===== src/rtl/scale_frame_sequencer_pkg.sv =====
// Shared definitions for the scale-down front-end: FSM encoding and coordinate width.
package scale_frame_sequencer_pkg;

    localparam int COORD_W = 11;

    localparam logic [1:0] ST_IDLE   = 2'd0;
    localparam logic [1:0] ST_ACTIVE = 2'd1;
    localparam logic [1:0] ST_SKIP   = 2'd2;

endpackage


===== src/rtl/scale_frame_sequencer_geom.sv =====
// frame_geom_counter: beat/line coordinates of the current beat plus line/frame-end detection
// and the line-length check; outputs describe the beat presented this cycle.
module frame_geom_counter
    import scale_frame_sequencer_pkg::*;
#(
    parameter int IN_FRAME_WIDTH  = 1080,
    parameter int IN_FRAME_HEIGHT = 720
) (
    input  logic               clk,
    input  logic               rst,
    input  logic               beat_vld,
    input  logic               beat_sof,
    input  logic               beat_eol,
    output logic [COORD_W-1:0] x,
    output logic [COORD_W-1:0] y,
    output logic               line_end,
    output logic               frame_end,
    output logic               len_err
);

    localparam logic [COORD_W-1:0] X_LAST = COORD_W'(IN_FRAME_WIDTH / 2 - 1);
    localparam logic [COORD_W-1:0] Y_LAST = COORD_W'(IN_FRAME_HEIGHT - 1);

    logic [COORD_W-1:0] x_q, x_d;
    logic [COORD_W-1:0] y_q, y_d;
    logic               at_last;

    // An SOF beat is always coordinate (0,0) and never ends a line, even with eol set.
    always_comb begin
        at_last   = (x_q == X_LAST);
        x         = beat_sof ? '0 : x_q;
        y         = beat_sof ? '0 : y_q;
        line_end  = !beat_sof && (beat_eol || at_last);
        frame_end = line_end && (y_q == Y_LAST);
        len_err   = !beat_sof && (beat_eol != at_last);
        x_d       = x_q;
        y_d       = y_q;
        if (beat_vld) begin
            if (beat_sof) begin
                x_d = COORD_W'(1);
                y_d = '0;
            end else if (line_end) begin
                x_d = '0;
                y_d = frame_end ? '0 : y_q + 1'b1;
            end else begin
                x_d = x_q + 1'b1;
            end
        end
    end

    always_ff @(posedge clk or posedge rst) begin
        if (rst) begin
            x_q <= '0;
            y_q <= '0;
        end else begin
            x_q <= x_d;
            y_q <= y_d;
        end
    end

endmodule


===== src/rtl/scale_frame_sequencer.sv =====
// Front-end sequencer for the 2PPC 2x scale-down: frame FSM, decimation, config latch,
// registered beat/coordinate outputs and sticky geometry error flags.
module scale_frame_sequencer
    import scale_frame_sequencer_pkg::*;
#(
    parameter int P_DEPTH         = 8,
    parameter int IN_FRAME_WIDTH  = 1080,
    parameter int IN_FRAME_HEIGHT = 720,
    parameter int FCNT_W          = 16
) (
    input  logic                 clk,
    input  logic                 rst,
    input  logic                 cfg_scale_en,
    input  logic [3:0]           cfg_skip,
    input  logic                 err_clr,
    input  logic                 in_valid,
    input  logic                 in_sof,
    input  logic                 in_eol,
    input  logic [6*P_DEPTH-1:0] in_data,
    output logic                 out_valid,
    output logic [COORD_W-1:0]   out_x,
    output logic [COORD_W-1:0]   out_y,
    output logic [6*P_DEPTH-1:0] out_data,
    output logic                 scale_en,
    output logic                 frame_done,
    output logic [FCNT_W-1:0]    frame_cnt,
    output logic                 err_line_len,
    output logic                 err_frame_len
);

    logic [1:0]           state_q, state_d;
    logic [3:0]           skip_q, skip_d;
    logic                 scale_en_q, scale_en_d;
    logic [FCNT_W-1:0]    frame_cnt_q, frame_cnt_d;
    logic                 out_valid_q, out_valid_d;
    logic [COORD_W-1:0]   out_x_q, out_x_d;
    logic [COORD_W-1:0]   out_y_q, out_y_d;
    logic [6*P_DEPTH-1:0] out_data_q, out_data_d;
    logic                 frame_done_q, frame_done_d;
    logic                 err_line_q, err_line_d;
    logic                 err_frame_q, err_frame_d;

    logic                 sof_beat;
    logic                 beat_vld;
    logic [COORD_W-1:0]   geo_x, geo_y;
    logic                 geo_line_end, geo_frame_end, geo_len_err;
    logic                 emit, frame_ev;

    assign sof_beat = in_valid && in_sof;
    assign beat_vld = in_valid && ((state_q != ST_IDLE) || in_sof);

    frame_geom_counter #(
        .IN_FRAME_WIDTH  (IN_FRAME_WIDTH),
        .IN_FRAME_HEIGHT (IN_FRAME_HEIGHT)
    ) u_geom (
        .clk       (clk),
        .rst       (rst),
        .beat_vld  (beat_vld),
        .beat_sof  (sof_beat),
        .beat_eol  (in_eol),
        .x         (geo_x),
        .y         (geo_y),
        .line_end  (geo_line_end),
        .frame_end (geo_frame_end),
        .len_err   (geo_len_err)
    );

    always_comb begin
        state_d      = state_q;
        skip_d       = skip_q;
        scale_en_d   = scale_en_q;
        frame_cnt_d  = frame_cnt_q;
        emit         = 1'b0;
        frame_ev     = 1'b0;
        frame_done_d = 1'b0;
        // SOF restarts from any state; mid-frame it abandons the running frame.
        if (sof_beat) begin
            frame_ev   = (state_q != ST_IDLE);
            scale_en_d = cfg_scale_en;
            if (skip_q == 4'd0) begin
                state_d = ST_ACTIVE;
                skip_d  = cfg_skip;
                emit    = 1'b1;
            end else begin
                state_d = ST_SKIP;
                skip_d  = skip_q - 4'd1;
            end
        end else if (in_valid && (state_q != ST_IDLE)) begin
            emit = (state_q == ST_ACTIVE);
            if (geo_frame_end) begin
                state_d = ST_IDLE;
                if (emit) begin
                    frame_done_d = 1'b1;
                    frame_cnt_d  = frame_cnt_q + 1'b1;
                end
            end
        end
        out_valid_d = emit;
        out_x_d     = geo_x;
        out_y_d     = geo_y;
        out_data_d  = in_data;
        err_line_d  = (err_line_q && !err_clr) || (beat_vld && geo_len_err);
        err_frame_d = (err_frame_q && !err_clr) || frame_ev;
    end

    always_ff @(posedge clk or posedge rst) begin
        if (rst) begin
            state_q      <= ST_IDLE;
            skip_q       <= '0;
            scale_en_q   <= 1'b0;
            frame_cnt_q  <= '0;
            out_valid_q  <= 1'b0;
            out_x_q      <= '0;
            out_y_q      <= '0;
            out_data_q   <= '0;
            frame_done_q <= 1'b0;
            err_line_q   <= 1'b0;
            err_frame_q  <= 1'b0;
        end else begin
            state_q      <= state_d;
            skip_q       <= skip_d;
            scale_en_q   <= scale_en_d;
            frame_cnt_q  <= frame_cnt_d;
            out_valid_q  <= out_valid_d;
            out_x_q      <= out_x_d;
            out_y_q      <= out_y_d;
            out_data_q   <= out_data_d;
            frame_done_q <= frame_done_d;
            err_line_q   <= err_line_d;
            err_frame_q  <= err_frame_d;
        end
    end

    assign out_valid     = out_valid_q;
    assign out_x         = out_x_q;
    assign out_y         = out_y_q;
    assign out_data      = out_data_q;
    assign scale_en      = scale_en_q;
    assign frame_done    = frame_done_q;
    assign frame_cnt     = frame_cnt_q;
    assign err_line_len  = err_line_q;
    assign err_frame_len = err_frame_q;

    logic unused_ok;
    assign unused_ok = geo_line_end;

endmodule


===== config.mk =====
export PLATFORM = ihp-sg13g2
export DESIGN_NAME = scale_frame_sequencer
export DESIGN_NICKNAME = d
export VERILOG_FILES = /design/src/rtl/scale_frame_sequencer_pkg.sv /design/src/rtl/scale_frame_sequencer_geom.sv /design/src/rtl/scale_frame_sequencer.sv
export SDC_FILE = /design/constraint.sdc
export NUM_CORES = 1
export LEC_CHECK = 0
export ABC_AREA = 1
export BUFFER_PORTS_ARGS = -buffer_cell sg13g2_buf_4
export CAP_MARGIN = 20
export CORE_MARGIN = 35
export CORE_UTILIZATION = 50
export CTS_CLUSTER_DIAMETER = 200
export CTS_CLUSTER_SIZE = 5
export DETAILED_ROUTE_END_ITERATION = 8
export GPL_TIMING_DRIVEN = 0
export PLACE_DENSITY = 0.9
export SKIP_LAST_GASP = 1
export SYNTH_ARGS = -nofsm -noshare
export SYNTH_HDL_FRONTEND = slang
export SYNTH_SLANG_ARGS = --single-unit
export TNS_END_PERCENT = 100

===== constraint.sdc =====
create_clock -name clk -period 3.15 [get_ports clk]
set_input_delay 0.63 -clock clk [delete_from_list [all_inputs] [get_ports clk]]
set_output_delay 0.63 -clock clk [all_outputs]
set_load 0.1 [all_outputs]

==> flow_metrics.tcl, run 1 <==
set metrics [dict create \
    hold_class "in2reg" \
    dr.first_iter.drc_count 148 \
    ant_nets 0 \
    postCtsResizedCells 0 \
    tritoncts "built" \
    n_antenna_cell 0 \
    ys_warn_count 1 \
    gp_congestion 0.5783 \
    cp-end-kind "register" \
    drive_gt1_share_pct 37.27 \
    path_cells "buf_4 -> nand2_2 -> buf_1 -> inv_1 -> nor2_1 -> nor2_2 -> buf_2 -> buf_1 -> inv_1 -> o21ai_1 -> and3_1" \
    design_area_sq_um 11150 \
    totalWireLength_mm 19.87 \
    drcViolationCount 0 \
    outcome "finished with violations" \
    drv_fanout 1 \
    slowest_stage "buf_1" \
    area_growth_pct 41.52 \
    finalHoldViolations 0 \
    clock_path_buffers 3 \
    cp_num_buf_inv 6 \
    fp.dieW_um 195.5 \
    grt_start_max_net_pins 17 \
    critPathLaunchType "input port" \
    portBuffers 149 \
    grt_pass1_wl_mm 28.41 \
    clockRootBuffer "buf_4" \
    skew_ns 0.01006 \
    drv_slew 0 \
    path_clk_slew_ns 0.04 \
    rows 32 \
    crit_type "in2reg" \
    ioPinCount 150 \
    worst_pin_slew_ns 0.4023 \
    min_period_ns 1.634 \
    power.density_nw_per_um2 351.3 \
    path_delay_family "buffers and inverters" \
    htreeDepth 5 \
    holdBufCountCts 0 \
    grt_pass1_vias 3550 \
    fmax_ghz 0.6119 \
    synthFlopType "dfrbpq_1" \
    dieArea_sq_um 38240 \
    grt_setup_unrepaired "no" \
    tap_cells 0 \
    num_vias 3321 \
    ys_ff_latch 119 \
    synth_nets 417 \
    dpl.hpwl_mm 15.34 \
    arrival_ns 1.93 \
    ir_drop_mv 9.105 \
    multi_input_area_sq_um 1736 \
    drt-vias-per-instance 5.600 \
    post_dp_cell_area_sq_um 10250 \
    slowest_delay_ns 0.18 \
    violations "max-fanout violations" \
    synth_top_area_cell "dfrbpq_1" \
    worst-path-max-fanout 8 \
    netlist_instances 358 \
    regArea_sq_um 5830 \
    syn_avg_cell_area_sq_um 22.01 \
    slew-limit-headroom_pct 83.96 \
    nFillCells 614 \
    grt_overflow 0 \
    die_y_um 195.5 \
    clkSinkCount 119 \
    setup_tns_ns 0 \
    seq_area_frac_synth_pct 73.98 \
    start_util_pct 52.00 \
    cts_buffers 49 \
    first_pass_iters 4 \
    nets 645 \
    antenna_found_initial 0 \
    synth_top_area_share_pct 73.98 \
    coreArea_sq_um 15150 \
    grt_usage_pct 6.749 \
    clk-insertion-delay-late_ns 0.42 \
    synthTopCellsByArea "dfrbpq_1, nor2_1, inv_1" \
    ys_types 27 \
    maxCapViolations 0 \
    syn_area_sq_um 7880 \
    detail_route.wl_per_cell_um 33.51 \
    ys_top_cells_by_count "dfrbpq_1, nor2_1, inv_1" \
    leakage_nw 348.2 \
    final-setup-viol-count 0 \
    yosysMostFrequentCell "dfrbpq_1" \
    fin_crit_sh_pct 51.88 \
    cts_setup_buffers 0 \
    worstPathRequired_ns 3.45 \
]
==> cell usage in the layout, fill, tap and decap left out <==
cell,n
buf_4,182
nor2_1,46
inv_2,3
a21oi_1,10
nand3b_1,1
a22oi_1,2
buf_8,16
o21ai_1,21
mux2_1,1
nand2_2,6
dfrbpq_1,119
a221oi_1,1
inv_4,2
nor3_1,17
and2_1,1
inv_1,53
buf_1,31
nor4_1,3
nand2_1,27
buf_2,1
xor2_1,3
nor2_2,7
nand2b_1,2
and3_1,3
nor3_2,4
nand4_1,2
nand3_1,11
xnor2_1,13
nor2b_1,5
==> layout make-up <==
class                   instances  share of cell area (%)
clock inverters                 9                  0.4393
inverters                      49                   2.538
clock buffers                  49                   7.680
flip-flops and latches        119                   52.28
repair buffers                177                   21.22
multi-input cells             186                   15.57
plain buffers                   4                  0.2766
==> final timing paths <==
path	start	to	cells past startpoint	slack (ns)
worst max-delay path	in_sof	u_geom.y_q[2]$_DFFE_PP0P_	11	1.52
worst min-delay path	in_data[17]	out_data[17]$_DFF_PP0_	1	0.29
worst max register to register	u_geom.x_q[8]$_DFFE_PP0P_	u_geom.y_q[2]$_DFFE_PP0P_	12	1.54
worst min register to register	frame_cnt[5]$_DFFE_PP0P_	frame_cnt[5]$_DFFE_PP0P_	1	0.30
max in group asynchronous	rst	out_x[1]$_DFF_PP0_	6	1.89
min in group asynchronous	rst	u_geom.x_q[9]$_DFFE_PP0P_	4	0.71
==> kinds of logic (layout without fill, tap and decap cells) <==
kind of cell / after synthesis / in the layout / synth area share, %
compound gates: 34 / 34 / 4.029
xor+xnor: 16 / 16 / 2.947
buf+inv: 53 / 288 / 3.983
flops: 119 / 119 / 73.98
mux: 1 / 1 / 0.2303
simple gates: 135 / 135 / 14.83
==> per-layer routing <==
layer   vias to the layer above  track usage (%)  wire (um)
Metal5                        -                0         38
Metal2                     1546            16.74      10770
Metal3                       62            10.85       8720
Metal1                     1707                -          -
Metal4                        6                0        344
==> state kept, by name (all words and copies together) (netlist names) <==
name	count
out_x	11
out_y	11
scale_en	1
frame_cnt	16
out_data	48
skip_q	4
err_line_len	1
frame_done	1
err_frame_len	1
out_valid	1
u_geom.y_q	11
u_geom.x_q	11
state_q	2
==> power breakdown <==
group / internal [mW] / switching, mW / total, mW
clock: 0.761 / 0.454 / 1.21
sequential: 2.17 / 0.0434 / 2.21
combinational: 0.144 / 0.347 / 0.492
==> through the flow <==
step | hold WS (ns) | std cells | power (mW) | utilization [%] | worst slack, ns
3_5_place_dp | 0.2880 | 535 | 2.721 | 67.61 | 1.138
3_3_place_gp | 0.2836 | 507 | 2.710 | 66.27 | -0.3680
4_1_cts | 0.2795 | 593 | 3.936 | 73.59 | 1.547
2_1_floorplan | 0.2647 | 358 | 2.552 | - | 0.2734
5_1_grt | 0.2518 | 593 | 4.040 | 73.59 | 1.415
6_report | 0.2946 | 593 | 3.918 | 73.59 | 1.516
(Power assumes the default switching activity.)
==> run 2: changes to the inputs <==
--- a/config.mk
+++ b/config.mk
@@ -5,16 +5,16 @@
 export SDC_FILE = /design/constraint.sdc
 export NUM_CORES = 1
 export LEC_CHECK = 0
-export ABC_AREA = 1
+export ABC_AREA = 0
 export BUFFER_PORTS_ARGS = -buffer_cell sg13g2_buf_4
 export CAP_MARGIN = 20
 export CORE_MARGIN = 35
-export CORE_UTILIZATION = 50
+export CORE_UTILIZATION = 46
 export CTS_CLUSTER_DIAMETER = 200
 export CTS_CLUSTER_SIZE = 5
 export DETAILED_ROUTE_END_ITERATION = 8
 export GPL_TIMING_DRIVEN = 0
-export PLACE_DENSITY = 0.9
+export PLACE_DENSITY = 0.87
 export SKIP_LAST_GASP = 1
 export SYNTH_ARGS = -nofsm -noshare
 export SYNTH_HDL_FRONTEND = slang
==> constraint.sdc (replaced) <==
create_clock -name clk -period 1.4 [get_ports clk]
set_input_delay 0.28 -clock clk [delete_from_list [all_inputs] [get_ports clk]]
set_output_delay 0.28 -clock clk [all_outputs]
set_load 0.1 [all_outputs]
==> run 2 against run 1 <==
- the run ends with max-fanout violations, negative setup slack unresolved
- flip-flop and latch count unchanged
- worst hold slack worse by 0.25 ns
- global-route usage up 0.73 points
- routed wire length up 20%
- non-clock buffer count up 75
- setup slack worse by 1.5 ns
- final cell count up 6.7%
- core utilization up 2.0 points
- clock power up 130%
- area after synthesis up 0.25%
- critical path type is now reg2reg
==> flow_metrics.tcl, run 2 <==
set metrics [dict create \
    outcome "finished with violations" \
    violations "max-fanout violations, negative setup slack" \
    clkSinkCount 119 \
    crit_type "reg2reg" \
    worst-path-max-fanout 6 \
    synth_nets 385 \
    antenna_found_initial 0 \
    grt_setup_unrepaired "yes" \
    drv_fanout 1 \
    leakage_nw 390.5 \
    drt-vias-per-instance 6.016 \
    ys_warn_count 1 \
    grt_usage_pct 7.484 \
    area_growth_pct 55.81 \
    arrival_ns 1.70 \
    ys_ff_latch 119 \
    totalWireLength_mm 23.89 \
    fp.dieW_um 201.1 \
    gp_congestion 0.6205 \
    power_mw 9.138 \
    synth_top_area_share_pct 73.80 \
    clk-insertion-delay-late_ns 0.42 \
    ioPinCount 150 \
    hold_class "in2reg" \
    yosysMostFrequentCell "dfrbpq_1" \
    drcViolationCount 0 \
    finalHoldViolations 0 \
    dpl.hpwl_mm 16.07 \
    die_y_um 201.1 \
    ys_top_cells_by_count "dfrbpq_1, nor2_1, and2_1" \
    fmax_ghz 0.7075 \
    grt_start_max_net_pins 17 \
    worst_slack_ns -0.01337 \
    n_antenna_cell 0 \
    grt_pass1_wl_mm 32.55 \
    ir_drop_mv 6.243 \
    largest_reg_flops 48 \
    num_vias 3808 \
    grt_pass1_vias 3827 \
    mostFrequentLayoutCells "buf_4, dfrbpq_1, buf_1, dlygate4sd3_1, nor2_1" \
    start_util_pct 48.51 \
    ant_nets 0 \
    critPathLaunchType "register" \
    min_period_ns 1.413 \
    seq_area_frac_synth_pct 73.80 \
    skew_ns 0.01193 \
    first_pass_iters 4 \
    portBuffers 149 \
    clockRootBuffer "buf_4" \
    ys_types 28 \
    drv_slew 0 \
    grt_overflow 0 \
    cts_buffers 49 \
    tritoncts "built" \
    synthFlopType "dfrbpq_1" \
    nets 684 \
    setup_tns_ns -0.02072 \
    htreeDepth 5 \
    clock_path_buffers 3 \
    detail_route.wl_per_cell_um 37.74 \
    dieArea_sq_um 40420 \
    tap_cells 0 \
    dr.first_iter.drc_count 245 \
    final_common_cell "buf_4" \
    power.density_nw_per_um2 742.4 \
    coreArea_sq_um 16290 \
    worstPathRequired_ns 1.69 \
    drive_gt1_share_pct 35.70 \
    rows 33 \
    synth_top_area_cell "dfrbpq_1" \
    netlist_instances 326 \
    cp-end-kind "register" \
    syn_avg_cell_area_sq_um 24.23 \
    syn_area_sq_um 7900 \
    fin_crit_sh_pct 101.0 \
    slew-limit-headroom_pct 86.15 \
    path_clk_slew_ns 0.04 \
    synthTopCellsByArea "dfrbpq_1, xnor2_1, and2_1" \
    maxCapViolations 0 \
    final-setup-viol-count 2 \
    worst_pin_slew_ns 0.3473 \
]
[run 2: changes by cell type in the layout (fill, tap and decap cells not counted), sizes merged, moves of 6 or more]
cell | previous run | this run
dlygate4sd3 | 0 | 49
buf | 230 | 257
xor2 | 3 | 15
nand4 | 2 | 8
nand2 | 33 | 17
nor2 | 53 | 33
nand3 | 11 | 17
inv | 58 | 17
and2 | 1 | 28
xnor2 | 13 | 20
a21o | 0 | 6
o21ai | 21 | 10
nor3 | 21 | 8
[run 2: power breakdown]
group | internal (mW) | switching (mW)
Sequential | 4.90 | 0.139
Clock | 1.72 | 1.08
Combinational | 0.481 | 0.819
[run 2: cells by family (layout without fill, tap and decap cells)]
family	count (synthesis)	in the layout	synth area share (%)
xor+xnor	35	35	6.431
flops	119	119	73.80
simple gates	129	129	14.52
compound gates	25	25	3.237
mux	2	2	0.4594
buf+inv	16	323	1.562
[run 2: path summary, 6_finish.rpt]
check	start	end	slack [ns]	cells past startpoint
max reg2reg	u_geom.x_q[0]$_DFFE_PP0P_	u_geom.x_q[8]$_DFFE_PP0P_	-0.01	7
min in group asynchronous	rst	u_geom.y_q[9]$_DFFE_PP0P_	0.22	3
min reg2reg	err_line_len$_DFF_PP0_	err_line_len$_DFF_PP0_	0.30	2
min	cfg_skip[1]	skip_q[1]$_DFFE_PP0P_	0.05	3
max	u_geom.x_q[0]$_DFFE_PP0P_	u_geom.x_q[8]$_DFFE_PP0P_	-0.01	7
max in group asynchronous	rst	u_geom.x_q[5]$_DFFE_PP0P_	0.61	5
[run 2: critical path, stage by stage, from the launching register on]
cell and delay [ns]:
dfrbpq_2 0.19, buf_1 0.15, nand3_1 0.21, nor3_2 0.19, and2_1 0.19, nand4_1 0.16, xor2_1 0.13, nor2_1 0.06
[run 2: cell type report]
class	count	area [sq um]
multi-input cells	191	1987
clock buffers	50	863.7
plain buffers	6	97.98
repair buffers	250	3417
flip-flops and latches	119	5846
inverters	8	48.99
clock inverters	9	48.99
fillers	546	3977
[run 2: metal layers]
layer | part of all wire, % | global-route usage [%] | wire length [um]
Metal5 | 0.31 | 0 | 73
Metal4 | 3.0 | 0.05482 | 723
Metal2 | 50 | 17.74 | 11830
Metal3 | 47 | 12.65 | 11260
[run 2: repair_timing]
action | CTS | global route
gates resized for setup | 20 | 9
endpoints found under the hold margin | 48 | 1
pin swaps | 10 | 11
cloned | 0 | 0
setup buffers | 15 | 11
endpoints found under the setup margin | 22 | 22
hold buffers | 48 | 1
[run 2: per-stage QoR]
stage          hold slack [ns]  area (sq um)  utilization [%]  instances  worst slack, ns
2_1_floorplan           0.2742          7911                -        326         0.001890
3_3_place_gp            0.2740         10070            61.85        475          -0.1208
3_5_place_dp            0.2853         10270            63.06        502          -0.3720
4_1_cts                0.01224         12130            74.45        622         0.007906
5_1_grt                0.02837         12310            75.58        633          -0.1008
6_report               0.04803         12310            75.58        633         -0.01337
